===== config.mk =====
export PLATFORM = asap7
export DESIGN_NAME = rec_play_ctrl
export DESIGN_NICKNAME = d
export VERILOG_FILES = /design/src/rtl/rec_pkg.sv /design/src/rtl/btn_edge.sv /design/src/rtl/rec_play_ctrl.sv
export SDC_FILE = /design/constraint.sdc
export NUM_CORES = 1
export LEC_CHECK = 0
export ABC_CLOCK_PERIOD_IN_PS = 780
export BUFFER_PORTS_ARGS = -buffer_cell BUFx4_ASAP7_75t_R
export CAP_MARGIN = 15
export CORE_MARGIN = 2
export CORE_UTILIZATION = 40
export CORNER = TC
export CTS_CLUSTER_DIAMETER = 10
export DETAILED_ROUTE_END_ITERATION = 10
export PLACE_DENSITY = 0.7
export SYNTH_ARGS = -nofsm -noshare
export SYNTH_HDL_FRONTEND = slang
export SYNTH_SLANG_ARGS = --single-unit

===== constraint.sdc =====
# times in ps, capacitances in fF
create_clock -name clock -period 780 [get_ports clock]
set_clock_uncertainty 20 [all_clocks]
set_input_delay 156 -clock clock [delete_from_list [all_inputs] [get_ports clock]]
set_output_delay 156 -clock clock [all_outputs]
set_load 5 [all_outputs]

===== src/rtl/rec_pkg.sv =====
// Shared types and constants for the record/playback sequencer.
package rec_pkg;

   typedef enum logic [2:0] {
      IDLE      = 3'd0,
      REC       = 3'd1,
      PLAY_RD   = 3'd2,
      PLAY_LAT  = 3'd3,
      PLAY_WAIT = 3'd4
   } state_t;

   localparam logic [1:0] MODE_IDLE = 2'b00;
   localparam logic [1:0] MODE_REC  = 2'b01;
   localparam logic [1:0] MODE_PLAY = 2'b10;

   // Display mode for a given sequencer state.
   function automatic logic [1:0] state_to_mode(input state_t s);
      logic [1:0] m;
      m = MODE_IDLE;
      case (s)
         REC:                         m = MODE_REC;
         PLAY_RD, PLAY_LAT, PLAY_WAIT: m = MODE_PLAY;
         default:                     m = MODE_IDLE;
      endcase
      return m;
   endfunction

endpackage


===== src/rtl/btn_edge.sv =====
// Registered rising-edge detector for a level button input. The history
// register resets to 0, so a button held through reset reads as a press on
// the first clock after release.
module btn_edge (
   input  logic clk_i,
   input  logic rst_ni,
   input  logic btn_i,
   output logic rise_o
);

   logic prev_q;

   // Remember last cycle's button level.
   always_ff @(posedge clk_i or negedge rst_ni) begin
      if (!rst_ni) prev_q <= 1'b0;
      else         prev_q <= btn_i;
   end

   assign rise_o = btn_i & ~prev_q;

endmodule


===== src/rtl/rec_play_ctrl.sv =====
// Voice recorder sequencer: records deserialized words into one of two BRAM
// blocks and replays a stored block word by word into the serializer.
//
// Handshakes: donedes and doneser are single-cycle strobes from the
// deserializer/serializer and are never back-pressured; ser_load is a
// single-cycle strobe meaning ser_word is valid, and the next ser_load is
// only issued after the serializer has returned doneser for the current word.
module rec_play_ctrl
   import rec_pkg::*;
#(
   parameter int                ADDR_W   = 16,
   parameter int                DATA_W   = 16,
   parameter logic [ADDR_W-1:0] MAX_ADDR = {ADDR_W{1'b1}}
) (
   input  logic              clock,
   input  logic              reset,
   input  logic              switch0,
   input  logic              record,
   input  logic              play,
   input  logic              donedes,
   input  logic [DATA_W-1:0] data,
   input  logic              doneser,
   input  logic [DATA_W-1:0] block1_dout,
   input  logic [DATA_W-1:0] block2_dout,
   output logic [ADDR_W-1:0] memaddr,
   output logic [DATA_W-1:0] memoryin,
   output logic              block1ena,
   output logic              block1wea,
   output logic              block2ena,
   output logic              block2wea,
   output logic              ser_load,
   output logic [DATA_W-1:0] ser_word,
   output logic              done,
   output logic [1:0]        mode,
   output logic [ADDR_W:0]   cur_len
);

   localparam logic [ADDR_W-1:0] ADDR_ONE = {{(ADDR_W-1){1'b0}}, 1'b1};
   localparam logic [ADDR_W:0]   LEN_ONE  = {{ADDR_W{1'b0}}, 1'b1};

   state_t              state_q, state_d;
   logic [ADDR_W-1:0]   addr_q, addr_d;
   logic                sel_q, sel_d;
   logic [ADDR_W:0]     len1_q, len1_d;
   logic [ADDR_W:0]     len2_q, len2_d;
   logic                wr_pend_q, wr_pend_d;
   logic [DATA_W-1:0]   wr_data_q, wr_data_d;
   logic [DATA_W-1:0]   ser_word_q, ser_word_d;
   logic                ser_load_q, ser_load_d;

   logic                rec_rise;
   logic                play_rise;
   logic                wr_en;
   logic                rd_en;
   logic                done_c;
   logic                rec_exit;
   logic [ADDR_W:0]     exit_len;
   logic [ADDR_W:0]     sel_len;
   logic [ADDR_W:0]     sw_len;
   logic [ADDR_W:0]     addr_plus_one;

   btn_edge u_rec_edge (
      .clk_i  (clock),
      .rst_ni (reset),
      .btn_i  (record),
      .rise_o (rec_rise)
   );

   btn_edge u_play_edge (
      .clk_i  (clock),
      .rst_ni (reset),
      .btn_i  (play),
      .rise_o (play_rise)
   );

   assign sel_len       = sel_q   ? len2_q : len1_q;
   assign sw_len        = switch0 ? len2_q : len1_q;
   assign addr_plus_one = {1'b0, addr_q} + LEN_ONE;

   // State, address, lengths and the registered write/serializer staging.
   always_ff @(posedge clock or negedge reset) begin
      if (!reset) begin
         state_q    <= IDLE;
         addr_q     <= '0;
         sel_q      <= 1'b0;
         len1_q     <= '0;
         len2_q     <= '0;
         wr_pend_q  <= 1'b0;
         wr_data_q  <= '0;
         ser_word_q <= '0;
         ser_load_q <= 1'b0;
      end else begin
         state_q    <= state_d;
         addr_q     <= addr_d;
         sel_q      <= sel_d;
         len1_q     <= len1_d;
         len2_q     <= len2_d;
         wr_pend_q  <= wr_pend_d;
         wr_data_q  <= wr_data_d;
         ser_word_q <= ser_word_d;
         ser_load_q <= ser_load_d;
      end
   end

   // Next-state logic: record writes one cycle after each donedes, playback
   // walks read -> latency -> wait-for-serializer per word.
   always_comb begin
      state_d    = state_q;
      addr_d     = addr_q;
      sel_d      = sel_q;
      len1_d     = len1_q;
      len2_d     = len2_q;
      wr_pend_d  = 1'b0;
      wr_data_d  = wr_data_q;
      ser_word_d = ser_word_q;
      ser_load_d = 1'b0;
      wr_en      = 1'b0;
      rd_en      = 1'b0;
      done_c     = 1'b0;
      rec_exit   = 1'b0;
      exit_len   = '0;

      case (state_q)
         IDLE: begin
            if (rec_rise) begin
               state_d = REC;
               addr_d  = '0;
               sel_d   = switch0;
            end else if (play_rise && (sw_len != '0)) begin
               state_d = PLAY_RD;
               addr_d  = '0;
               sel_d   = switch0;
            end
         end

         REC: begin
            if (wr_pend_q) begin
               wr_en  = 1'b1;
               addr_d = addr_q + ADDR_ONE;
            end
            // A full block ends the take regardless of the record level.
            // Otherwise a low record ends it, but a word arriving in that same
            // cycle is still written first (one more REC cycle).
            if (wr_pend_q && (addr_q == MAX_ADDR)) begin
               rec_exit = 1'b1;
               exit_len = addr_plus_one;
            end else if (!record && !donedes) begin
               rec_exit = 1'b1;
               exit_len = {1'b0, addr_q} + {{ADDR_W{1'b0}}, wr_pend_q};
            end
            if (rec_exit) begin
               state_d = IDLE;
               done_c  = 1'b1;
               if (sel_q) len2_d = exit_len;
               else       len1_d = exit_len;
            end else if (donedes) begin
               wr_pend_d = 1'b1;
               wr_data_d = data;
            end
         end

         PLAY_RD: begin
            rd_en   = 1'b1;
            state_d = record ? IDLE : PLAY_LAT;
         end

         PLAY_LAT: begin
            if (record) begin
               state_d = IDLE;
            end else begin
               ser_word_d = sel_q ? block2_dout : block1_dout;
               ser_load_d = 1'b1;
               state_d    = PLAY_WAIT;
            end
         end

         PLAY_WAIT: begin
            if (record) begin
               state_d = IDLE;
            end else if (doneser) begin
               addr_d = addr_q + ADDR_ONE;
               if (addr_plus_one == sel_len) begin
                  done_c  = 1'b1;
                  state_d = IDLE;
               end else begin
                  state_d = PLAY_RD;
               end
            end
         end

         default: state_d = IDLE;
      endcase
   end

   // Output decode: the enable belongs to the latched block only.
   always_comb begin
      block1ena = (wr_en | rd_en) & ~sel_q;
      block1wea = wr_en & ~sel_q;
      block2ena = (wr_en | rd_en) & sel_q;
      block2wea = wr_en & sel_q;
      memaddr   = addr_q;
      memoryin  = wr_data_q;
      ser_load  = ser_load_q;
      ser_word  = ser_word_q;
      done      = done_c;
      mode      = state_to_mode(state_q);
      cur_len   = (state_q == IDLE) ? sw_len : sel_len;
   end

endmodule


Word-level counts from Yosys, hierarchy flattened
Cells that the tools add are included.

Flip-flop bits (word level): 90. Bits of input ports: 55.

Equality and inequality tests: 12. Bitwise logic cells: 12. Multiplexer cells: 40. $add $sub $neg: 3. Reduce and logical (&&, ||, !) cells: 17.

Operators with widths (number): $mux W16 (6); $mux W17 (5); $pmux W16 S3 (1); $mux W3 (6); $add A16 B1 Y17 (1); $add A16 B1 Y17 const B (1); $eq A17 B17 Y1 (1); $mux W1 (17); $reduce_bool A17 Y1 (1); $add A16 B1 Y16 const B (1); $eq A16 B16 Y1 const B (1); $pmux W3 S5 (1); $reduce_and A3 Y1 (4); $ne A2 B2 Y1 const B (4); $and A1 B1 Y1 (6); $eq A3 B2 Y1 const B (2); $ne A3 B3 Y1 const B (2); $not A1 Y1 (5); $reduce_and A5 Y1 (1); $mux W2 (2); $pmux W2 S2 (1); $reduce_and A2 Y1 (2); $eq A3 B1 Y1 const B (1); $eq A3 B3 Y1 const B (1); other kinds (8) (11).

Longest topological paths before layout
Gate-level depths: netlist of the first run.

Word-level depth: 7. Gate-level depth with buffers: 10.

Modules after synthesis
Synthesis of the first run repeated with hierarchy kept, for this count alone.

Cell total of the unflattened synthesis: 658. Area total of the unflattened synthesis: 86.386 µm².

Modules (own cells, without submodules): rec_play_ctrl (cells each 652, times used 1, area each 85.249 µm²); btn_edge (cells each 3, times used 2, area each 0.569 µm²).

Worst setup path after synthesis of the first run
Ideal clock, no wire load.

Path type: register to output. From: reg addr_q[5], in the netlist memaddr[5]. To: out done. Required time: 604.0 ps. Stages on the path, launching flop included: 9. Data arrival time: 375.2 ps. Buffers on the path: 1. Setup slack: 228.8 ps. Cell sequence: DFFASRHQNx1 -> OR4x1 -> OR3x1 -> BUFx6f -> OR4x2 -> XNOR2x1 -> XNOR2x1 -> OR5x1 -> OAI22x1.

Word-level cells in the longest chain between the ends: 6. Elaborated cells between the ends (all ways): 11. Classes of those cells: add/sub (1); eq/ne (2); mux (7); reduce/logical (1).

RTL lines: start: declaration (RTL line rec_play_ctrl.sv:42) `logic [ADDR_W-1:0] addr_q, addr_d;`; start signal: assignment (RTL line rec_play_ctrl.sv:94) `addr_q <= addr_d;`; $add A16 B1 Y17 / $eq A16 B16 Y1 (equally long branches) (RTL line rec_play_ctrl.sv:78, rec_play_ctrl.sv:144); $eq A17 B17 Y1 / $logic_and A1 B1 Y1 (equally long branches) (RTL line rec_play_ctrl.sv:182, rec_play_ctrl.sv:144); $mux W1, on equally long branches (RTL line rec_play_ctrl.sv:182, rec_play_ctrl.sv:144); $mux W1, on equally long branches (RTL line rec_play_ctrl.sv:180, rec_play_ctrl.sv:123); $mux W1, on equally long branches (RTL line rec_play_ctrl.sv:178, rec_play_ctrl.sv:151); $pmux W1 S2 * (RTL line rec_play_ctrl.sv:123) `case (state_q)`; end: declaration (RTL line rec_play_ctrl.sv:33) `output logic done,`.

Mark *: on every way between the ends. The rest lies on a longest branch, timed or not. The select of a mux whose other input is x is not followed.

Worst setup path after layout of the first run
From: reg addr_q[0], in the netlist memaddr[0]. To: out done.

The elaborated chain is that of the path after synthesis.

==> impl_metrics.yaml, run 1 <==
critical_path:
  reg2reg_slack_ps: 309
  cp_cell_sequence: "OR4x1, OR3x1, OR4x2, XNOR2x1, XNOR2x1, OR5x1, OAI22x1, BUFx4"
  critPathMaxStageDelay_ps: 94
  cp_max_fo: 11
  crit_arrival_ps: 533
  end_kind: "output pin"
  critPathKind: "reg2out"
  timing.rr.start: "memaddr[0]"
  crit_path_start: "memaddr[0]"
  crit_top_cell: "XNOR2x1"
  crit_path_start_kind: "register"
  worstPathRequired_ps: 604
  slowest_stage: "DFFASRHQNx1"
worst_hold_path:
  hold_path_startpoint: "ser_word[4]"
  hp-class: "reg2reg"
layout:
  drive_above_1_share_pct: 31.5
  final_cell_mix: "BUFx4 (136), AO21x1 (97), DFFASRHQNx1 (90), TIEHIx1 (90), INVx1 (77)"
  area_delta_synth_final_pct: 22.6
  fill_cells: 1148
  nets: 891
  final_common_cell: "BUFx4"
  multi_input_area_sq_um: 43.7
  diodes: 0
  seq_area_sq_um: 34.1
clock_network:
  cts.clk_slew.worst_paths_ps: 31
  cts_max_path_buffers: 2
  h-tree-depth: 3
  cts_resized: 0
  cts_tree: "done"
  postCtsSetupBuffers: 0
  clock-root-buffer: "BUFx4"
  cts.sinks: 90
  cts_made_buffers: 9
  hold_buffers: 0
  clock_latency_ps: 67
sta:
  period_needed_ps: 709
  fin_crit_sh_pct: 90.8
  fin_tns_setup_ps: 0
  slew_headroom_pct: -20.5
  setup_violations: 0
  rsz0062_at_grt: "false"
  final_hold_viol_count: 0
  max_clock_freq_ghz: 1.41
  worst_pin_slew_ps: 386
  drv_slew: 46
  whs_ps: 35.7
synth:
  synth_fa_ha_area_share_pct: 0
  synth_cell_type_count: 31
  seq_area_frac_synth_pct: 40.4
  synth.top_cell.area_share_pct: 40.4
  yosys.area_share.simple_pct: 23.7
  yosys.area.top_type: "DFFASRHQNx1"
  synth_area_sq_um: 84.3
  synth_xor_area_share_pct: 5.38
  synth_compound_area_share_pct: 22.7
  synth_comb_area_leader: "simple AND/OR/NAND/NOR gates"
  ys_ff_latch: 90
  synth.area.top_cells: "DFFASRHQNx1 (40%), AO21x1 (10%), NOR2x1 (6.5%), AND2x2 (5.0%), AOI21x1 (5.0%)"
  syn_inst: 647
  ys_warn_count: 1
  synth_area_per_cell_sq_um: 0.130
status:
  violations: "slew limit"
  outcome: "finished with violations"
power_and_ir_drop:
  powerDensity_mw_per_mm2: 8670
  p_leak_nw: 76.3
  seq_power_share_pct: 28.0
  clkPwrFrac_pct: 9.1
  ir_drop_v: 0.00278
  power.share.combinational_pct: 62.8
  p_switching_w: 0.000404
  power.share.switching_pct: 45.1
  p_int_w: 0.000493
global_routing:
  overflow: 0
  grt_pass1_vias: 5796
  track_usage_pct: 7.18
  grt_max_degree: 91
  grt_pass1_wl_um: 3170
die:
  start_util_pct: 40.9
  ios: 128
  core_area_sq_um: 206
  die_area_sq_um: 343
  num_rows: 53
  die_h_um: 18.5
  die_w_um: 18.5
routing:
  drt-total-wl_um: 2030
  drc: 0
  drtAntennaViolNets: 0
  viasPerCell: 6.78
  drtPass1Iterations: 3
  drt_iter0_drc: 133
  post_drt_wl_per_cell_um: 2.14
  vias: 6416
place:
  place.gp.congestion: 0.584
  portBuffers: 127
  hpwlAfterDp_um: 1560
run:
  cap_violations: 0
[flip-flops by register name, indices dropped and copies added, names as in the netlist]
register,flops
len1_q,17
len2_q,17
memaddr,16
memoryin,16
sel_q,1
ser_load,1
ser_word,16
state_q,3
u_play_edge.prev_q,1
u_rec_edge.prev_q,1
wr_pend_q,1
[logic make-up (layout without fill, tap and decap cells)]
logic type	Yosys count	in the layout
XOR/XNOR	28	28
other	1	90
AND/OR/NAND/NOR	221	221
flip-flops	90	90
buffers and inverters	119	224
AO/OA/AOI/OAI	188	188
[final timing paths]
check | endpoint | cells past startpoint
worst max-delay path | done | 8
worst min-delay path | ser_word[4] | 1
worst max register to register | len1_q[10] | 7
worst min register to register | ser_word[4] | 1
max in group asynchronous | len1_q[1] | 1
min in group asynchronous | len1_q[6] | 1
[power groups by stage]
stage	registers (W)	clock network, W	logic, W
3_3_place_gp	0.000255	0	0.000566
5_1_grt	0.000256	0.0000877	0.000590
3_5_place_dp	0.000255	0	0.000568
4_1_cts	0.000251	0.0000831	0.000569
6_report	0.000251	0.0000817	0.000564
2_1_floorplan	0.000238	0	0.000447
[cell usage after synthesis]
cell type	number
AND2x2	48
AND3x1	26
AND4x1	8
AND5x1	4
AO21x1	97
AO31x2	1
AO32x1	6
AOI21x1	36
BUFx2	37
BUFx3	3
BUFx6f	1
DFFASRHQNx1	90
INVx1	78
NAND2x1	33
NAND3x1	1
NOR2x1	63
NOR3x1	1
OA211x2	24
OA21x2	12
OA31x2	1
OAI21x1	10
OAI22x1	1
OR2x2	6
OR3x1	18
OR4x1	9
OR4x2	1
OR5x1	3
TIEHIx1	1
XNOR2x1	3
XNOR2x2	22
XOR2x2	3
[critical path: cells and delay by family (launching register included)]
kind,cells,cell delay [ps]
AND/OR/NAND/NOR,4,262
flip-flops,1,94
XOR/XNOR,2,56
buffers and inverters,1,33
AO/OA/AOI/OAI,1,17
[per-stage QoR]
step	utilization (%)	instances	instance area [sq um]	power (W)	setup WS (ps)
after floorplan	-	736	88.2	0.000685	229
after global placement	49.2	931	101	0.000821	154
after detailed placement	49.2	931	101	0.000823	149
after CTS	50.1	947	103	0.000903	70.7
after global routing	50.1	947	103	0.000934	52.4
final	50.1	947	103	0.000897	71.4
[layer usage]
| layer | wire length [um] | GRT usage (%) | up-vias | share of wire, % |
|---|---|---|---|---|
| M5 | 143 | 3.35 | 0 | 7.0 |
| M2 | 738 | 15.8 | 3477 | 36 |
| M4 | 191 | 2.58 | 100 | 9.4 |
| M1 | - | - | 2437 | - |
| M7 | 0 | 0 | - | 0 |
| M6 | 0 | 0 | 0 | 0 |
| M3 | 956 | 13.5 | 402 | 47 |
[final cells by class]
cell class	count	area share, %
Clock buffer	10	1.06
Clock inverter	6	0.790
Inverter	78	3.31
Multi-Input combinational cell	437	42.2
Sequential cell	90	33.0
Tap cell	106	2.99
Tie cell	90	3.81
Timing Repair Buffer	130	12.8
No activity file was read; power rests on OpenSTA's default activity.
==> run 2: changes to the inputs <==
Settings changed: SYNTH_HIERARCHICAL from default to 1, SYNTH_MINIMUM_KEEP_SIZE from default to 0.
==> run 2 against run 1 <==
Effect of this change:
- the run now ends clean
- utilization down 0.050 points
- design area up 1.4%
- maximum frequency up 3.4%
- register-to-register slack worse by 29 ps
- worst hold slack better by 0.22 ps
- combinational power down 7.8%
- global-route usage down 0.070 points
- sequential share of layout area down 0.45 points
- sequential power up 3%
- final cell count up 0.63%
- critical endpoint unchanged
- largest power group unchanged
==> impl_metrics.yaml, run 2 <==
power_and_ir_drop:
  powerDensity_mw_per_mm2: 8200
  p_leak_nw: 79.3
  fin_total_pwr_w: 0.000859
  ir_drop_v: 0.00217
routing:
  vias: 6519
  viasPerCell: 6.84
  drc: 0
  drtPass1Iterations: 4
  post_drt_wl_per_cell_um: 2.12
  drt_iter0_drc: 182
  drtAntennaViolNets: 0
  drt-total-wl_um: 2020
sta:
  period_needed_ps: 685
  fin_tns_setup_ps: 0
  rsz0062_at_grt: "false"
  setup_violations: 0
  worst_pin_slew_ps: 274
  max_clock_freq_ghz: 1.46
  drv_slew: 0
  fin_crit_sh_pct: 87.8
  final_hold_viol_count: 0
  slew_headroom_pct: 14.5
clock_network:
  cts_max_path_buffers: 2
  cts_resized: 0
  cts.sinks: 90
  postCtsSetupBuffers: 0
  clock-root-buffer: "BUFx4"
  cts_made_buffers: 9
  hold_buffers: 0
  clock_latency_ps: 67
  h-tree-depth: 3
  cts_tree: "done"
  cts.clk_slew.worst_paths_ps: 29
layout:
  final_common_cell: "BUFx4"
  diodes: 0
  area_delta_synth_final_pct: 21.3
  nets: 897
  final_cell_mix: "BUFx4 (136), DFFASRHQNx1 (90), TIEHIx1 (90)"
  top_regs: "len1_q (17), len2_q (17)"
  drive_above_1_share_pct: 35.5
global_routing:
  overflow: 0
  grt_pass1_vias: 5822
  use_m4_pct: 2.42
  busiest_layer: "M2"
  gr-usage-m3_pct: 13.1
  track_usage_pct: 7.11
  grt_max_degree: 91
  grt_use_m2_pct: 16.0
  grt_pass1_wl_um: 3160
synth:
  yosysMostFrequentCell: "DFFASRHQNx1"
  synth_commonest_cells: "DFFASRHQNx1 (90), INVx1 (82), NAND2x1 (70)"
  synth.top_cell.area_share_pct: 39.5
  synth_area_sq_um: 86.4
  yosys.area.top_type: "DFFASRHQNx1"
  syn_inst: 658
  synthArstFlopShare_pct: 100
  synth.area.top_cells: "DFFASRHQNx1 (39%), NAND2x1 (7.1%), AO21x1 (6.0%), OA21x2 (5.7%), AOI21x1 (4.2%)"
  synth_area_per_cell_sq_um: 0.131
  ys_ff_latch: 90
  synth_cell_type_count: 34
  ys_warn_count: 34
  seq_area_frac_synth_pct: 39.5
  synth-main-ff-cell: "DFFASRHQNx1"
worst_hold_path:
  whs_endpoint: "ser_word[13]"
  hp-class: "reg2reg"
  hold_depth: 1
  hold_path_startpoint: "ser_word[13]"
die:
  die_w_um: 18.7
  die_area_sq_um: 350
  num_rows: 53
  start_util_pct: 41.3
  die_h_um: 18.7
  ios: 128
  core_area_sq_um: 209
critical_path:
  critPathMaxStageDelay_ps: 95
  crit_buf_inv: 1
  cp_top_family: "simple AND/OR/NAND/NOR gates"
  cp_cell_sequence: "OR4x1, OR3x1, OR2x2, XNOR2x2, AND4x1, AND5x1, AO21x1, BUFx4"
  cp_max_fo: 12
  critPathKind: "reg2out"
  rr_endpoint: "len2_q[0]"
  slowest_stage: "DFFASRHQNx1"
  reg2reg_depth: 8
  crit_arrival_ps: 509
  reg2reg_slack_ps: 280
  timing.rr.start: "memaddr[0]"
  worstPathRequired_ps: 604
  crit_path_start_kind: "register"
  end_kind: "output pin"
run:
  cap_violations: 0
place:
  place.gp.congestion: 0.575
  hpwlAfterDp_um: 1560
  portBuffers: 127
status:
  outcome: "complete, no violations"
-- run 2: kinds of logic (layout without fill, tap and decap cells) --
family,Yosys count,count (layout),share of synthesized area [%]
AOI/OAI and AO/OA,195,195,23.8
other,3,90,0.152
and+or+nand+nor,218,218,23.6
buffers and inverters,128,230,8.46
xor gates and xnor gates,24,24,4.46
DFF,90,90,39.5
-- run 2: worst max path at each step --
stage | startpoint | endpoint | slack, ps | depth (start not counted)
6_report | memaddr[0] | done | 95 | 8
5_1_grt | memaddr[0] | done | 81 | 8
4_1_cts | memaddr[0] | done | 93 | 8
3_5_place_dp | memaddr[0] | done | 173 | 8
3_3_place_gp | memaddr[0] | done | 176 | 8
2_1_floorplan | memaddr[3] | done | 225 | 9
-- run 2: metal layers --
metal / part of all wire [%] / routed length, um
M7: 0 / 0
M6: 0 / 0
M5: 6.8 / 137
M4: 9.6 / 194
M3: 46 / 932
M2: 37 / 752
-- run 2: final cells by class --
class | instances | area, sq um
inverters | 82 | 3.60
repair buffers | 132 | 13.4
flip-flops and latches | 90 | 34.1
multi-input cells | 437 | 44.8
fillers | 1140 | 105
well taps | 106 | 3.09
clock inverters | 5 | 0.642
clock buffers | 11 | 1.20
tie cells | 90 | 3.94
-- run 2: power breakdown --
group | switching (W) | internal [W]
clock network | 0.0000497 | 0.0000308
logic | 0.000265 | 0.000255
registers | 0.0000579 | 0.000201
-- run 2: through the flow --
step                setup WS (ps)  instances  cell area (sq um)  util [%]  hold slack, ps
floorplan                     225        745               90.2         -            36.0
detailed placement            173        937                103      49.2            38.0
global placement              176        937                103      49.2            37.4
CTS                          93.5        953                105      50.1            36.5
finish                       95.0        953                105      50.1            36.0
global route                 81.2        953                105      50.1            38.1
==> run 3: changes to the inputs <==
Settings changed: CORE_ASPECT_RATIO from default to 1.75, SYNTH_HIERARCHICAL 1 to default, SYNTH_MINIMUM_KEEP_SIZE 0 to default.
==> run 3 against run 2 <==
Effect of this change:
- utilization up 0.83 points
- design area about the same
- clock power up 7.6%
- die area down 0.56%
==> impl_metrics.yaml, run 3 (synthesis gave the netlist of run 1 again) <==
layout:
  diodes: 0
  final_cell_mix: "BUFx4 (136), AO21x1 (97), DFFASRHQNx1 (90), TIEHIx1 (90), INVx1 (77)"
  nets: 893
  final_common_cell: "BUFx4"
  area_delta_synth_final_pct: 24.4
  seq_area_sq_um: 34.1
  fill_cells: 1166
  top_regs: "len1_q (17), len2_q (17)"
  multi_input_area_sq_um: 43.7
  drive_above_1_share_pct: 31.7
worst_hold_path:
  whs_endpoint: "ser_word[5]"
  hp-class: "reg2reg"
  hold_path_startpoint: "ser_word[5]"
  hold_depth: 1
critical_path:
  crit_path_start_kind: "register"
  end_kind: "output pin"
  rr_endpoint: "len1_q[10]"
  timing.rr.start: "memaddr[0]"
  reg2reg_slack_ps: 306
  cp_max_fo: 11
  crit_arrival_ps: 538
  worstPathRequired_ps: 604
  reg2reg_depth: 7
  critPathKind: "reg2out"
place:
  dp_slack_ps: 143
  portBuffers: 127
  place.gp.congestion: 0.584
  hpwlAfterDp_um: 1670
status:
  outcome: "complete, no violations"
run:
  cap_violations: 0
clock_network:
  cts.sinks: 90
  clock-root-buffer: "BUFx4"
  cts_max_path_buffers: 2
  hold_buffers: 0
  cts_resized: 0
  cts.clk_slew.worst_paths_ps: 30
  cts_made_buffers: 9
  cts_tree: "done"
  h-tree-depth: 3
  postCtsSetupBuffers: 0
  clock_latency_ps: 68
global_routing:
  track_usage_pct: 7.24
  grt_pass1_wl_um: 3220
  grt_pass1_vias: 5828
  overflow: 0
  grt_max_degree: 49
sta:
  period_needed_ps: 714
  worst_pin_slew_ps: 182
  fin_ws_ps: 65.5
  max_clock_freq_ghz: 1.40
  fin_crit_sh_pct: 91.6
  setup_violations: 0
  slew_headroom_pct: 43.2
  final_hold_viol_count: 0
  rsz0062_at_grt: "false"
  drv_slew: 0
  fin_tns_setup_ps: 0
die:
  die_area_sq_um: 348
  die_w_um: 15.0
  core_area_sq_um: 206
  start_util_pct: 40.9
  ios: 128
  die_h_um: 23.2
  num_rows: 70
routing:
  vias: 6440
  drtPass1Iterations: 4
  post_drt_wl_per_cell_um: 2.13
  drc: 0
  drt_iter0_drc: 154
  drtAntennaViolNets: 0
  drt-total-wl_um: 2090
  viasPerCell: 6.55
power_and_ir_drop:
  powerDensity_mw_per_mm2: 8650
  p_leak_nw: 76.9
  ir_drop_v: 0.00356
## run 3: cell count changes in the layout (fill, tap and decap cells not counted), moves of 5 or more
| cell | before | now |
|---|---|---|
| NOR2x1 | 23 | 63 |
| AO21x1 | 59 | 97 |
| NAND2x1 | 70 | 33 |
| OA21x2 | 48 | 12 |
| AND2x2 | 37 | 48 |
| OAI21x1 | 17 | 10 |
| OR3x1 | 12 | 18 |
| XNOR2x2 | 16 | 22 |
| AOI21x1 | 31 | 36 |
| XOR2x2 | 8 | 3 |
## run 3: stage by stage
step           util [%]  instances  power [W]  area, sq um  hold slack [ps]
6_report           50.9        983   0.000907          105             35.6
5_1_grt            50.9        983   0.000943          105             37.5
4_1_cts            50.9        983   0.000914          105             36.4
3_5_place_dp       49.8        967   0.000828          103             37.8
3_3_place_gp       49.8        967   0.000826          103             37.3
2_1_floorplan         -        736   0.000685         88.2             36.0
## run 3: worst max-delay path by stage
| stage | start | end | slack [ps] | cells past startpoint |
|---|---|---|---|---|
| floorplan | memaddr[5] | done | 229 | 8 |
| global placement | memaddr[0] | done | 148 | 8 |
| detailed placement | memaddr[0] | done | 143 | 8 |
| CTS | memaddr[0] | done | 64 | 8 |
| global route | memaddr[0] | done | 47 | 8 |
| finish | memaddr[0] | done | 66 | 8 |
## run 3: layout make-up
class / instances / area share (%)
clock buffer: 11 / 1.26
clock inverter: 5 / 0.903
inverter: 78 / 3.27
multi-input combinational: 437 / 41.6
sequential: 90 / 32.5
tap: 140 / 3.89
tie: 90 / 3.75
timing repair buffer: 132 / 12.8
## run 3: critical path: stages, from the launching register on
cell	delay [ps]
DFFASRHQNx1	95
OR4x1	77
OR3x1	67
OR4x2	66
XNOR2x1	32
XNOR2x1	23
OR5x1	52
OAI22x1	19
BUFx4	34
## run 3: metal layers
metal,vias to the layer above,wire length [um],global-route usage [%]
M7,-,0,0
M6,0,0,0
M5,0,98,2.75
M4,66,199,2.93
M3,333,1130,15.9
M2,3597,669,13.5
M1,2444,-,-
## run 3: power breakdown
group	switching, W	internal [W]
Clock	0.0000507	0.0000358
Sequential	0.0000578	0.000191
Combinational	0.000300	0.000272
